--- src/rtl/fifo_reader_pkg.sv ---
// fifo_reader_pkg: shared widths and FSM state type for the fifo_reader slice.
//   FIFO_DATA_W : byte width of the FIFO read port and output stream
//   STAT_W      : width of the optional statistics counters
//   state_e     : reader FSM states (IDLE, DRAIN, FLUSH)
package fifo_reader_pkg;

  localparam int unsigned FIFO_DATA_W = 8;
  localparam int unsigned STAT_W      = 32;

  typedef enum logic [1:0] {
    ST_IDLE  = 2'd0,
    ST_DRAIN = 2'd1,
    ST_FLUSH = 2'd2
  } state_e;

endpackage

--- src/rtl/fifo_reader_buf.sv ---
// fifo_reader_buf: small ring buffer that decouples FIFO read latency from the
// downstream valid/ready handshake. Head valid and head data are registered.
//   clk, rst_n  : clock, async active-low reset
//   push        : write push_data (caller guarantees space)
//   push_data   : byte to store
//   pop         : consume head entry (caller guarantees head_valid)
//   occ         : registered entry count
//   head_valid  : registered (occ != 0)
//   head_data   : registered oldest entry, held while not popped
module fifo_reader_buf
  import fifo_reader_pkg::*;
#(
  parameter  int unsigned DEPTH = 3,
  localparam int unsigned OCC_W = $clog2(DEPTH + 1)
) (
  input  logic                   clk,
  input  logic                   rst_n,
  input  logic                   push,
  input  logic [FIFO_DATA_W-1:0] push_data,
  input  logic                   pop,
  output logic [OCC_W-1:0]       occ,
  output logic                   head_valid,
  output logic [FIFO_DATA_W-1:0] head_data
);

  localparam int unsigned PTR_W = (DEPTH > 1) ? $clog2(DEPTH) : 1;

  logic [FIFO_DATA_W-1:0] mem [DEPTH];
  logic [PTR_W-1:0]       rd_ptr;
  logic [PTR_W-1:0]       wr_ptr;
  logic [PTR_W-1:0]       rd_ptr_nx;
  logic [PTR_W-1:0]       wr_ptr_nx;
  logic [OCC_W-1:0]       occ_nx;
  logic [FIFO_DATA_W-1:0] head_nx;

  // Pointer increment with wrap at DEPTH (DEPTH need not be a power of two).
  function automatic logic [PTR_W-1:0] ptr_inc(input logic [PTR_W-1:0] p);
    ptr_inc = (p == PTR_W'(DEPTH - 1)) ? '0 : p + PTR_W'(1);
  endfunction

  // Next pointers, occupancy and head; the head bypasses the array when the
  // entry being written becomes the new head in the same cycle.
  always_comb begin
    rd_ptr_nx = pop  ? ptr_inc(rd_ptr) : rd_ptr;
    wr_ptr_nx = push ? ptr_inc(wr_ptr) : wr_ptr;
    occ_nx    = occ;
    if (push && !pop) begin
      occ_nx = occ + OCC_W'(1);
    end else if (pop && !push) begin
      occ_nx = occ - OCC_W'(1);
    end
    head_nx = (push && (wr_ptr == rd_ptr_nx)) ? push_data : mem[rd_ptr_nx];
  end

  // Storage array; contents are don't-care until written.
  always_ff @(posedge clk) begin
    if (push) begin
      mem[wr_ptr] <= push_data;
    end
  end

  // Pointers, count and registered head.
  always_ff @(posedge clk or negedge rst_n) begin
    if (!rst_n) begin
      rd_ptr     <= '0;
      wr_ptr     <= '0;
      occ        <= '0;
      head_valid <= 1'b0;
      head_data  <= '0;
    end else begin
      rd_ptr     <= rd_ptr_nx;
      wr_ptr     <= wr_ptr_nx;
      occ        <= occ_nx;
      head_valid <= (occ_nx != '0);
      if (occ_nx != '0) begin
        head_data <= head_nx;
      end
    end
  end

endmodule

--- src/rtl/fifo_reader.sv ---
// fifo_reader: read-side master for the byte FIFO. On start it drains exactly
// len bytes, retrying reads that find the FIFO empty, and presents them on a
// valid/ready stream through a BUF_DEPTH-entry output buffer.
// Optional statistics counters are built when FIFO_READER_STATS_EN is defined.
//   clk, rst_n       : clock, async active-low reset
//   start, len       : command strobe and byte count (sampled in IDLE)
//   busy, done       : transfer in progress, one-cycle completion pulse
//   fifo_read_en     : FIFO read request (registered)
//   fifo_data_out    : FIFO read data
//   fifo_read_valid  : FIFO read data valid, one cycle after a request
//   m_data, m_valid  : output stream byte and valid
//   m_ready          : downstream ready
//   stat_bytes       : (FIFO_READER_STATS_EN) bytes delivered
//   stat_misses      : (FIFO_READER_STATS_EN) requests that returned no data
module fifo_reader
  import fifo_reader_pkg::*;
#(
  parameter int unsigned LEN_W     = 16,
  parameter int unsigned BUF_DEPTH = 3
) (
  input  logic                   clk,
  input  logic                   rst_n,
  input  logic                   start,
  input  logic [LEN_W-1:0]       len,
  output logic                   busy,
  output logic                   done,
  output logic                   fifo_read_en,
  input  logic [FIFO_DATA_W-1:0] fifo_data_out,
  input  logic                   fifo_read_valid,
  output logic [FIFO_DATA_W-1:0] m_data,
  output logic                   m_valid,
  input  logic                   m_ready
`ifdef FIFO_READER_STATS_EN
  ,
  output logic [STAT_W-1:0]      stat_bytes,
  output logic [STAT_W-1:0]      stat_misses
`endif
);

  localparam int unsigned OCC_W = $clog2(BUF_DEPTH + 1);
  localparam int unsigned SUM_W = OCC_W + 1;

  state_e           state;
  logic [LEN_W-1:0] remaining;
  logic [LEN_W-1:0] rem_nx;
  logic             inflight;
  logic             push;
  logic             pop;
  logic             drain_nx;
  logic             rd_en_nx;
  logic [OCC_W-1:0] occ;
  logic [OCC_W-1:0] occ_nx;

  // A read returns data only for a request we actually issued.
  assign push = inflight && fifo_read_valid;
  assign pop  = m_valid && m_ready;

  fifo_reader_buf #(
    .DEPTH (BUF_DEPTH)
  ) u_buf (
    .clk        (clk),
    .rst_n      (rst_n),
    .push       (push),
    .push_data  (fifo_data_out),
    .pop        (pop),
    .occ        (occ),
    .head_valid (m_valid),
    .head_data  (m_data)
  );

  // Buffer occupancy after this edge.
  always_comb begin
    occ_nx = occ;
    if (push && !pop) begin
      occ_nx = occ + OCC_W'(1);
    end else if (pop && !push) begin
      occ_nx = occ - OCC_W'(1);
    end
  end

  // Next remaining count and read request. The request is evaluated on the
  // post-edge values so it behaves exactly like a function of registered
  // state, with no path from m_ready or fifo_read_valid to the pin.
  always_comb begin
    rem_nx   = remaining;
    drain_nx = 1'b0;
    case (state)
      ST_IDLE: begin
        if (start && (len != '0)) begin
          rem_nx   = len;
          drain_nx = 1'b1;
        end
      end
      ST_DRAIN: begin
        if (push) begin
          rem_nx = remaining - LEN_W'(1);
        end
        drain_nx = (rem_nx != '0);
      end
      default: begin
        drain_nx = 1'b0;
      end
    endcase
    // inflight after the edge equals the current request.
    rd_en_nx = drain_nx
            && (rem_nx > LEN_W'(fifo_read_en))
            && ((SUM_W'(occ_nx) + SUM_W'(fifo_read_en)) < SUM_W'(BUF_DEPTH));
  end

  // Control FSM with registered outputs.
  always_ff @(posedge clk or negedge rst_n) begin
    if (!rst_n) begin
      state        <= ST_IDLE;
      remaining    <= '0;
      inflight     <= 1'b0;
      fifo_read_en <= 1'b0;
      busy         <= 1'b0;
      done         <= 1'b0;
    end else begin
      remaining    <= rem_nx;
      inflight     <= fifo_read_en;
      fifo_read_en <= rd_en_nx;
      done         <= 1'b0;
      case (state)
        ST_IDLE: begin
          if (start) begin
            if (len == '0) begin
              done <= 1'b1;
            end else begin
              state <= ST_DRAIN;
              busy  <= 1'b1;
            end
          end
        end
        ST_DRAIN: begin
          // The final push always leaves at least one byte buffered.
          if (rem_nx == '0) begin
            state <= ST_FLUSH;
          end
        end
        ST_FLUSH: begin
          if (occ_nx == '0) begin
            state <= ST_IDLE;
            busy  <= 1'b0;
            done  <= 1'b1;
          end
        end
        default: begin
          state <= ST_IDLE;
          busy  <= 1'b0;
        end
      endcase
    end
  end

`ifdef FIFO_READER_STATS_EN
  logic miss;
  assign miss = inflight && !fifo_read_valid;

  // Free-running statistics, cleared only by reset.
  always_ff @(posedge clk or negedge rst_n) begin
    if (!rst_n) begin
      stat_bytes  <= '0;
      stat_misses <= '0;
    end else begin
      if (pop) begin
        stat_bytes <= stat_bytes + STAT_W'(1);
      end
      if (miss) begin
        stat_misses <= stat_misses + STAT_W'(1);
      end
    end
  end
`endif

endmodule

--- config.mk ---
export PLATFORM = ihp-sg13g2
export DESIGN_NAME = fifo_reader
export DESIGN_NICKNAME = d
export VERILOG_FILES = /design/src/rtl/fifo_reader_pkg.sv /design/src/rtl/fifo_reader_buf.sv /design/src/rtl/fifo_reader.sv
export SDC_FILE = /design/constraint.sdc
export NUM_CORES = 1
export LEC_CHECK = 0
export ABC_CLOCK_PERIOD_IN_PS = 4560
export BUFFER_PORTS_ARGS = -buffer_cell sg13g2_buf_1
export CAP_MARGIN = 20
export CELL_PAD_IN_SITES_DETAIL_PLACEMENT = 1
export CELL_PAD_IN_SITES_GLOBAL_PLACEMENT = 1
export CORE_ASPECT_RATIO = 0.6
export CORE_UTILIZATION = 45
export CTS_BUF_LIST = sg13g2_buf_4 sg13g2_buf_8
export CTS_CLUSTER_SIZE = 8
export DETAILED_ROUTE_END_ITERATION = 8
export HOLD_SLACK_MARGIN = 0.05
export PLACE_DENSITY = 0.8
export REMOVE_ABC_BUFFERS = 1
export SYNTH_ARGS = -nofsm -noshare
export SYNTH_HDL_FRONTEND = slang
export SYNTH_SLANG_ARGS = --single-unit
--- constraint.sdc ---
create_clock -name clk -period 4.56 [get_ports clk]
set_clock_uncertainty 0.15 [all_clocks]
set_input_delay 0 -clock clk [delete_from_list [all_inputs] [get_ports clk]]
set_output_delay 0 -clock clk [all_outputs]
set_load 0.01 [all_outputs]
==> metrics.csv, run 1 <==
metric,value,unit
cp-start-kind,primary input,
antenna_found_initial,0,
io_pins,41,
cts_resized,0,
hold_path_class,in2reg,
r2r_slack,2.41,ns
max_freq,458,MHz
yosysWarnings,1,
vias,2532,
dp_cells,361,
postRouteAntennaNets,0,
crit_arrival,2.14,ns
violations,fanout limit,
grt_pass1_wl,18.6,mm
grt_use_metal4,0.0871,%
grt_use_metal3,13.6,%
max-vdd-ir-drop,2380,uV
portBuffers,40,
p_comb_share,30.8,%
cts_setup_buffers,0,
cts-root-buf,buf_8,
end_kind,register,
cts_buffer_depth,2,
drv_fanout,1,
synthMuxAreaShare,18.4,%
swShare,24.8,%
diodes,0,
synth_top_area_cell,dfrbpq_1,
synth_area_leaders,"dfrbpq_1 52%, mux2_1 18%, o21ai_1 3.2%",
grt_overflow_total,0,
wl_per_cell,29.0,um
nWellTaps,0,
track_usage,7.71,%
drt_iter0_markers,108,
drv_slew,0,
insertion_delay,0.23,ns
busiest_layer,Metal2,
cts.sinks,61,
synth_compound_area_share,7.43,%
grt_max_degree,17,
cts_tree,done,
syn_area_per_cell,19.6,sq um
synth_comb_area_leader,multiplexers,
place.gp.congestion,0.482,
drive_gt1_share,6.13,%
wirelength,11.8,mm
r2r-end,fifo_read_en$_DFF_PN0_,
ys_seq_elements,61,
critical_path_class,in2reg,
firstDrtPassIters,4,
r2r_cells,10,
power.density,330,mW/mm^2
setup_violations,0,
power_switching,0.000579,W
htreeDepth,4,
fin_crit_sh,47.8,%
grt_pass1_vias,2849,
whs,0.0814,ns
finalCriticalPeriod,2.18,ns
rsz0062_at_grt,no,
seqPwrFrac,51.1,%
synth_top_area_share,52.3,%
slew_headroom,67.4,%
stdcell_count,408,
die_h,122,um
pwr-share-clk,18.2,%
use_metal2,17.7,%
timing.rr.start,state[1]$_DFFE_PN0P_,
hp-start,m_ready,
rows,22,
final-hold-violation-count,0,
hold_buffers,27,
whs_path_depth,4,
area.growth.synth_to_final,23.5,%
dieArea,0.0221,sq mm
nNetsFinal,436,
synth-xor-area-share,1.52,%
drv_cap,0,
p_int,0.00175,W
total_power,0.00233,W
cts_buffers,17,
hold_end,u_buf.occ[0]$_DFF_PN0_,
yosys.cell_types.count,33,
drc,0,
worst_pin_slew,0.817,ns
crit_fanout,7,
setup_tns,0,ns
outcome,"finished, violations left",
clk_pin_slew,0.03,ns
dpl.hpwl,8.88,mm
die_width,180,um
cp.required,4.52,ns
synth_cells,291,
via_per_inst,6.21,
synthesis.area,0.00572,sq mm
yosysSeqAreaShare,52.3,%
power.leakage,320,nW
synth-simple-area-share,16.9,%
start_util,47.4,%
core,0.0121,sq mm
==> registers in the layout (all words and copies together) (netlist names), 2 cells and up <==
signal and cells:
u_buf.mem 24, remaining 16, u_buf.head_data 8, state 2, u_buf.occ 2, u_buf.rd_ptr 2, u_buf.wr_ptr 2
==> logic make-up after synthesis <==
kind of cell,after synthesis
xor gates and xnor gates,6
AOI/OAI and AO/OA,43
buffers and inverters,28
muxes,58
other,1
and+or+nand+nor,94
DFF,61
==> layout by cell type, fill, tap and decap left out, types with 3 or more instances in the layout <==
| master | n |
|---|---|
| a22oi_1 | 4 |
| nand3_1 | 13 |
| or4_1 | 5 |
| nor4_1 | 3 |
| dfrbpq_1 | 61 |
| nand4_1 | 5 |
| or2_1 | 5 |
| buf_1 | 57 |
| and2_1 | 5 |
| nor4_2 | 4 |
| a21o_1 | 6 |
| tiehi | 24 |
| xnor2_1 | 5 |
| nand3b_1 | 4 |
| nor2_1 | 13 |
| dlygate4sd3_1 | 27 |
| nand2b_1 | 5 |
| a21oi_1 | 12 |
| mux2_1 | 58 |
| nor3_1 | 11 |
| o21ai_1 | 20 |
| inv_1 | 21 |
| buf_8 | 17 |
| nand2_1 | 11 |
| and4_1 | 3 |
==> synth_stat cells, drive strengths merged <==
cell type / count
o21ai: 20
nor2: 13
xnor2: 5
nor2b: 2
and3: 1
or2: 5
nor4: 7
and2: 5
a221oi: 1
nor3: 13
mux2: 58
nand3: 13
dfrbpq: 61
a21oi: 12
nand4: 5
a22oi: 4
or3: 1
tiehi: 1
nand3b: 4
nand2: 11
xor2: 1
or4: 5
nand2b: 6
and4: 3
inv: 18
a21o: 6
buf: 10
==> worst max-delay path: stages <==
cell	delay (ns)
dlygate4sd3_1	0.35
buf_1	0.13
nand3b_1	0.21
buf_1	0.19
o21ai_1	0.20
nand3_1	0.18
a221oi_1	0.18
o21ai_1	0.11
nor4_2	0.18
nand4_1	0.25
and4_1	0.16
==> through the flow <==
stage                     utilization [%]  cell area, sq um  setup WS, ns
final                                58.6              7060          2.38
after global placement               51.4              6200          2.45
after CTS                            58.6              7060          2.41
after global routing                 58.6              7060          2.27
after detailed placement             51.4              6200          2.43
after floorplan                         -              5790          2.77
==> area by class of cell <==
cell class / count / area [sq um]
clock buffer: 17 / 401
clock inverter: 3 / 16.3
fill: 759 / 5000
inverter: 18 / 98.0
multi-input combinational: 201 / 2530
sequential: 61 / 2990
tie: 24 / 174
timing repair buffer: 84 / 855
==> metal layers <==
layer	part of all wire, %	wire length (um)	up-vias
Metal3	51	6000	30
Metal5	0	0	-
Metal4	1.2	144	0
Metal1	-	-	1310
Metal2	48	5670	1192
==> how the worst max path moves through the flow <==
stage / start / endpoint / slack [ns] / cells after the start
floorplan: u_buf.head_valid$_DFF_PN0_ / u_buf.head_data[0]$_DFFE_PN0P_ / 2.77 / 7
global placement: u_buf.head_valid$_DFF_PN0_ / u_buf.head_data[0]$_DFFE_PN0P_ / 2.45 / 7
detailed placement: u_buf.head_valid$_DFF_PN0_ / u_buf.head_data[1]$_DFFE_PN0P_ / 2.43 / 7
CTS: u_buf.head_valid$_DFF_PN0_ / u_buf.head_data[0]$_DFFE_PN0P_ / 2.41 / 7
global route: u_buf.head_valid$_DFF_PN0_ / u_buf.head_data[0]$_DFFE_PN0P_ / 2.27 / 7
finish: fifo_read_valid / fifo_read_en$_DFF_PN0_ / 2.38 / 11
==> power groups by stage <==
stage	Combinational (W)	Clock [W]	Sequential (W)
after floorplan	0.000524	0	0.00117
after global placement	0.000681	0	0.00119
after detailed placement	0.000694	0	0.00120
after CTS	0.000717	0.000429	0.00119
after global routing	0.000787	0.000452	0.00121
final	0.000717	0.000423	0.00119
(Power assumes the default switching activity.)
==> run 2, diff against run 1 <==
--- a/config.mk
+++ b/config.mk
@@ -5,18 +5,18 @@
 export SDC_FILE = /design/constraint.sdc
 export NUM_CORES = 1
 export LEC_CHECK = 0
-export ABC_CLOCK_PERIOD_IN_PS = 4560
+export ABC_CLOCK_PERIOD_IN_PS = 1900
 export BUFFER_PORTS_ARGS = -buffer_cell sg13g2_buf_1
 export CAP_MARGIN = 20
 export CELL_PAD_IN_SITES_DETAIL_PLACEMENT = 1
 export CELL_PAD_IN_SITES_GLOBAL_PLACEMENT = 1
 export CORE_ASPECT_RATIO = 0.6
-export CORE_UTILIZATION = 45
+export CORE_UTILIZATION = 44
 export CTS_BUF_LIST = sg13g2_buf_4 sg13g2_buf_8
 export CTS_CLUSTER_SIZE = 8
 export DETAILED_ROUTE_END_ITERATION = 8
 export HOLD_SLACK_MARGIN = 0.05
-export PLACE_DENSITY = 0.8
+export PLACE_DENSITY = 0.82
 export REMOVE_ABC_BUFFERS = 1
 export SYNTH_ARGS = -nofsm -noshare
 export SYNTH_HDL_FRONTEND = slang
==> constraint.sdc (replaced) <==
create_clock -name clk -period 1.9 [get_ports clk]
set_clock_uncertainty 0.15 [all_clocks]
set_input_delay 0 -clock clk [delete_from_list [all_inputs] [get_ports clk]]
set_output_delay 0 -clock clk [all_outputs]
set_load 0.01 [all_outputs]
==> metrics.csv, run 2 (same netlist as run 1, synthesis figures left out) <==
metric,value,unit,change
outcome,"finished, violations left",,
violations,"fanout limit, setup timing",,
io_pins,41,,unchanged
antenna_found_initial,0,,unchanged
cts_buffers,17,,unchanged
whs,0.0380,ns,-0.0434 ns
largest_reg_flops,24,,unchanged
power.density,797,mW/mm^2,+140%
start_util,46.9,%,-0.47 points
vias,3002,,+19%
drv_fanout,1,,unchanged
htreeDepth,4,,unchanged
clk_pin_slew,0.03,ns,about the same
dp_slack,-0.113,ns,-2.54 ns
cts-root-buf,buf_8,,
grt_pass1_vias,3080,,+8.1%
power.leakage,294,nW,-8.1%
cp.required,1.84,ns,-2.68 ns
swShare,27.7,%,+2.9 points
slew_headroom,88.5,%,+21 points
insertion_delay,0.23,ns,about the same
final-hold-violation-count,0,,unchanged
end_kind,register,,
drt_iter0_markers,258,,+140%
setup_violations,3,,+3
stdcell_count,451,,+11%
cp-start-kind,register,,
wl_metal4,1.14,mm,+690%
seqPwrFrac,48.6,%,-2.5 points
crit_arrival,2.08,ns,-0.06 ns
pwr-share-clk,17.5,%,-0.7 points
setup_tns,-0.685,ns,-0.685 ns
core,0.0122,sq mm,+0.99%
p_comb_share,33.9,%,+3.1 points
track_usage,9.16,%,+1.5 points
dp_cells,374,,+3.6%
fin_crit_sh,112,%,
grt_max_degree,17,,unchanged
whs_path_depth,4,,unchanged
diodes,0,,unchanged
postRouteAntennaNets,0,,unchanged
cts_tree,done,,
top_regs,"u_buf.mem x24, remaining x16, u_buf.head_data x8",,
area.growth.synth_to_final,30.6,%,
dieArea,0.0225,sq mm,+1.7%
p_int,0.00430,W,+150%
cts_buffer_depth,2,,unchanged
hold_path_class,in2reg,,
timing.critical_path.from,remaining[0]$_DFF_PN0_,,
finalCriticalPeriod,2.14,ns,
layout_commonest_cell,buf_1,,
utilization,61.3,%,+2.8 points
portBuffers,40,,unchanged
nWellTaps,0,,unchanged
die_h,123,um,+0.81%
crit_fanout,4,,-3
drc,0,,unchanged
drv_slew,0,,unchanged
routed-wl-metal3,6.86,mm,+14%
place.gp.congestion,0.453,,-6.1%
power_switching,0.00165,W,+190%
dpl.hpwl,9.26,mm,+4.2%
die_width,182,um,+0.91%
setup_slack,-0.235,ns,-2.61 ns
drive_gt1_share,8.87,%,+2.7 points
fillers,761,,+0.26%
cts.sinks,61,,unchanged
firstDrtPassIters,4,,unchanged
drv_cap,0,,unchanged
final_cell_mix,"91 x buf_1, 60 x dfrbpq_1, 58 x mux2_1",,
hp-start,m_ready,,
rsz0062_at_grt,yes,,
via_per_inst,6.66,,+7.3%
r2r_cells,11,,+1
nNetsFinal,479,,+9.9%
worst_pin_slew,0.289,ns,-0.528 ns
max-vdd-ir-drop,9040,uV,+280%
largest_register,u_buf.mem,,
routedLengthmetal2,8.19,mm,+45%
wirelength,16.2,mm,+37%
grt_pass1_wl,22.8,mm,+22%
wl_per_cell,36.0,um,+24%
timing.rr.start,remaining[0]$_DFF_PN0_,,
max_freq,468,MHz,
critical_path_class,reg2reg,,
rows,22,,unchanged
grt_overflow_total,0,,unchanged
top_layer_used,Metal5,,
run 2: stage by stage:
stage / total power, W / cell area [sq um]
after detailed placement: 0.00459 / 6330
final: 0.00595 / 7470
after global routing: 0.00621 / 7470
after CTS: 0.00570 / 7320
after global placement: 0.00452 / 6330
after floorplan: 0.00406 / 5790
run 2: timing repair:
action | 4_1_cts | 5_1_grt
pin swaps | 7 | 19
endpoints found under the hold margin | 56 | 0
endpoints found under the setup margin | 3 | 13
hold buffers | 27 | 0
setup buffers | 19 | 16
resized for setup | 1 | 6
run 2: power groups by stage:
stage / sequential, W / clock (W) / combinational [W]
after floorplan: 0.00280 / 0 / 0.00126
after global placement: 0.00283 / 0 / 0.00168
after detailed placement: 0.00286 / 0 / 0.00173
after CTS: 0.00285 / 0.00103 / 0.00182
after global routing: 0.00294 / 0.00110 / 0.00217
final: 0.00289 / 0.00104 / 0.00202
run 2: area by class of cell:
type | instances | area (sq um) | share of cell area [%]
clock inverters | 3 | 16.3 | 0.219
tie cells | 24 | 174 | 2.33
multi-input cells | 201 | 2560 | 34.3
flip-flops and latches | 61 | 2990 | 40.0
repair buffers | 127 | 1220 | 16.4
clock buffers | 17 | 401 | 5.37
inverters | 18 | 98.0 | 1.31
run 2: path summary, 6_finish.rpt:
kind | endpoint | slack (ns)
min | u_buf.occ[0]$_DFF_PN0_ | 0.04
max | state[1]$_DFFE_PN0P_ | -0.24
min in group asynchronous | remaining[13]$_DFF_PN0_ | 0.29
min reg2reg | inflight$_DFF_PN0_ | 0.11
max reg2reg | state[1]$_DFFE_PN0P_ | -0.24
max in group asynchronous | u_buf.head_data[3]$_DFFE_PN0P_ | 0.81
run 2: routing by layer:
metal   GRT usage (%)  up-vias
Metal1              -     1384
Metal5              0        -
Metal4          0.599        5
Metal2           22.6     1453
Metal3           14.4      160
run 2: worst max-delay path: stages, from the launching register on:
cell,delay (ns)
dfrbpq_1,0.18
nand3b_1,0.15
buf_8,0.12
nor4_2,0.18
buf_1,0.14
xnor2_1,0.17
a21o_1,0.16
nand3b_1,0.15
nor4_2,0.21
nand4_1,0.18
buf_2,0.13
o21ai_1,0.08
==> run 3, diff against run 2 <==
--- a/config.mk
+++ b/config.mk
@@ -6,16 +6,14 @@
 export NUM_CORES = 1
 export LEC_CHECK = 0
 export ABC_CLOCK_PERIOD_IN_PS = 1900
-export BUFFER_PORTS_ARGS = -buffer_cell sg13g2_buf_1
+export BUFFER_PORTS_ARGS = -buffer_cell sg13g2_buf_2
 export CAP_MARGIN = 20
 export CELL_PAD_IN_SITES_DETAIL_PLACEMENT = 1
 export CELL_PAD_IN_SITES_GLOBAL_PLACEMENT = 1
 export CORE_ASPECT_RATIO = 0.6
 export CORE_UTILIZATION = 44
 export CTS_BUF_LIST = sg13g2_buf_4 sg13g2_buf_8
-export CTS_CLUSTER_SIZE = 8
 export DETAILED_ROUTE_END_ITERATION = 8
-export HOLD_SLACK_MARGIN = 0.05
 export PLACE_DENSITY = 0.82
 export REMOVE_ABC_BUFFERS = 1
 export SYNTH_ARGS = -nofsm -noshare
==> metrics.csv, run 3 (same netlist as run 1, synthesis figures left out) <==
metric,value,unit,change
nNetsFinal,465,,-2.9%
r2r_slack,-0.15,ns,+0.09 ns
worst_pin_slew,0.510,ns,+0.221 ns
final-hold-violation-count,0,,unchanged
regArea,0.00299,sq mm,about the same
whs,0.0750,ns,+0.0371 ns
critPathSlowestCell,or4_1,,
whs_path_depth,4,,unchanged
pwr-share-clk,17.6,%,about the same
setup_violations,3,,unchanged
max-vdd-ir-drop,9010,uV,-0.36%
r2r_cells,10,,-1
diodes,0,,unchanged
die_h,123,um,unchanged
core,0.0122,sq mm,unchanged
max_freq,488,MHz,+4.2%
worstSetupEndpoint,state[1]$_DFFE_PN0P_,,
start_util,46.9,%,unchanged
drv_slew,0,,unchanged
cts_buffers,17,,unchanged
violations,"fanout limit, setup timing",,
cts_buffer_depth,2,,unchanged
hold_path_class,in2reg,,
drv_fanout,1,,unchanged
antenna_found_initial,0,,unchanged
postRouteAntennaNets,0,,unchanged
end_kind,register,,
timing.rr.start,remaining[1]$_DFF_PN0_,,
rsz0062_at_grt,yes,,
cts.sinks,61,,unchanged
top_regs,"u_buf.mem x24, remaining x16, u_buf.head_data x8",,
path_cells,or4_1 > buf_2 > buf_1 > or4_1 > and2_1 > a21o_1 > or2_1 > nor4_2 > nand4_1 > o21ai_1,,
vias,2854,,-4.9%
htreeDepth,4,,unchanged
portBuffers,40,,unchanged
swShare,27.0,%,-0.76 points
crit_arrival,1.98,ns,-0.10 ns
grt_pass1_vias,2992,,-2.9%
grt_max_degree,17,,unchanged
wirelength,15.3,mm,-6.1%
stdcell_count,437,,-3.1%
p_int,0.00432,W,+0.29%
largest_reg_flops,24,,unchanged
largest_register,u_buf.mem,,
fin_crit_sh,108,%,-4.6 points
setup_tns,-0.377,ns,+0.308 ns
critPathMaxStageDelay,0.26,ns,+0.05 ns
slew_headroom,79.7,%,-8.8 points
seqPwrFrac,48.8,%,+0.2 points
final_cell_mix,"59 x dfrbpq_1, 58 x mux2_1, 44 x buf_2",,
cp-start-kind,register,,
wl_per_cell,34.9,um,-3.1%
track_usage,8.69,%,-0.47 points
r2r-end,state[1]$_DFFE_PN0P_,,
grt_overflow_total,0,,unchanged
outcome,"finished, violations left",,
area.growth.synth_to_final,29.9,%,
finalCriticalPeriod,2.05,ns,-0.0869 ns
multi_input_area,0.00257,sq mm,about the same
dieArea,0.0225,sq mm,unchanged
power.density,796,mW/mm^2,-0.17%
insertion_delay,0.23,ns,about the same
grt_pass1_wl,21.5,mm,-5.4%
firstDrtPassIters,4,,unchanged
drt_iter0_markers,213,,-17%
cts_tree,done,,
timing.critical_path.from,remaining[1]$_DFF_PN0_,,
cts-root-buf,buf_8,,
dp_cells,374,,unchanged
drc,0,,unchanged
power.leakage,302,nW,+3.0%
place.gp.congestion,0.470,,+3.8%
layout_commonest_cell,dfrbpq_1,,
clk_pin_slew,0.03,ns,about the same
via_per_inst,6.53,,-1.9%
cp.required,1.84,ns,about the same
io_pins,41,,unchanged
drv_cap,0,,unchanged
total_power,0.00591,W,-0.75%
dp_slack,-0.0135,ns,+0.0991 ns
dpl.hpwl,9.66,mm,+4.3%
nWellTaps,0,,unchanged
die_width,182,um,unchanged
p_comb_share,33.6,%,-0.3 points
power_switching,0.00159,W,-3.5%
rows,22,,unchanged
crit_top_cell,or4_1,,
crit_fanout,3,,-1
critical_path_class,reg2reg,,
fillers,769,,+1.1%
setup_slack,-0.149,ns,+0.0869 ns
drive_gt1_share,18.1,%,+9.2 points
-- run 3: worst min path at each step --
stage / from / end / slack, ns
global route: m_ready / u_buf.occ[0]$_DFF_PN0_ / 0.10
detailed placement: len[4] / remaining[4]$_DFF_PN0_ / 0.07
CTS: m_ready / u_buf.occ[0]$_DFF_PN0_ / 0.07
global placement: len[3] / remaining[3]$_DFF_PN0_ / 0.07
floorplan: rst_n / busy$_DFFE_PN0P_ / -0.05
finish: m_ready / u_buf.occ[0]$_DFF_PN0_ / 0.08
-- run 3: stage by stage --
stage | utilization, % | instance area [sq um]
5_1_grt | 61.0 | 7420
3_5_place_dp | 52.4 | 6380
3_3_place_gp | 52.4 | 6380
2_1_floorplan | - | 5790
6_report | 61.0 | 7420
4_1_cts | 59.6 | 7250
-- run 3: what timing repair did --
| action | 4_1_cts | 5_1_grt |
|---|---|---|
| setup endpoints to repair | 2 | 3 |
| resized for setup | 1 | 10 |
| setup buffers | 1 | 15 |
| hold buffers | 27 | 0 |
| pin swaps | 3 | 12 |
| hold endpoints to repair | 54 | 0 |
-- run 3: worst max-delay path: cells and delay by family (launching register included) --
family	cells	cell delay, ns
buffers and inverters	2	0.18
flip-flops	1	0.19
AO/OA/AOI/OAI	2	0.29
AND/OR/NAND/NOR	6	1.11
-- run 3: area by class of cell --
cell class                      instances  share of cell area (%)
Timing Repair Buffer                  113                    15.8
Clock inverter                          3                   0.220
Multi-Input combinational cell        201                    34.6
Clock buffer                           17                    5.40
Tie cell                               24                    2.35
Inverter                               18                    1.32
Sequential cell                        61                    40.3
-- run 3: power by group through the flow --
stage	Sequential (W)	Clock (W)	Combinational, W
floorplan	0.00280	0	0.00126
global placement	0.00284	0	0.00170
detailed placement	0.00286	0	0.00176
CTS	0.00286	0.00104	0.00181
global route	0.00293	0.00110	0.00215
finish	0.00288	0.00104	0.00199
-- run 3: metal layers --
metal	up-vias	global-route usage [%]	wire length [um]
Metal3	104	14.2	6750
Metal4	4	0.539	794
Metal5	-	0	39
Metal2	1388	20.8	7670
Metal1	1358	-	-
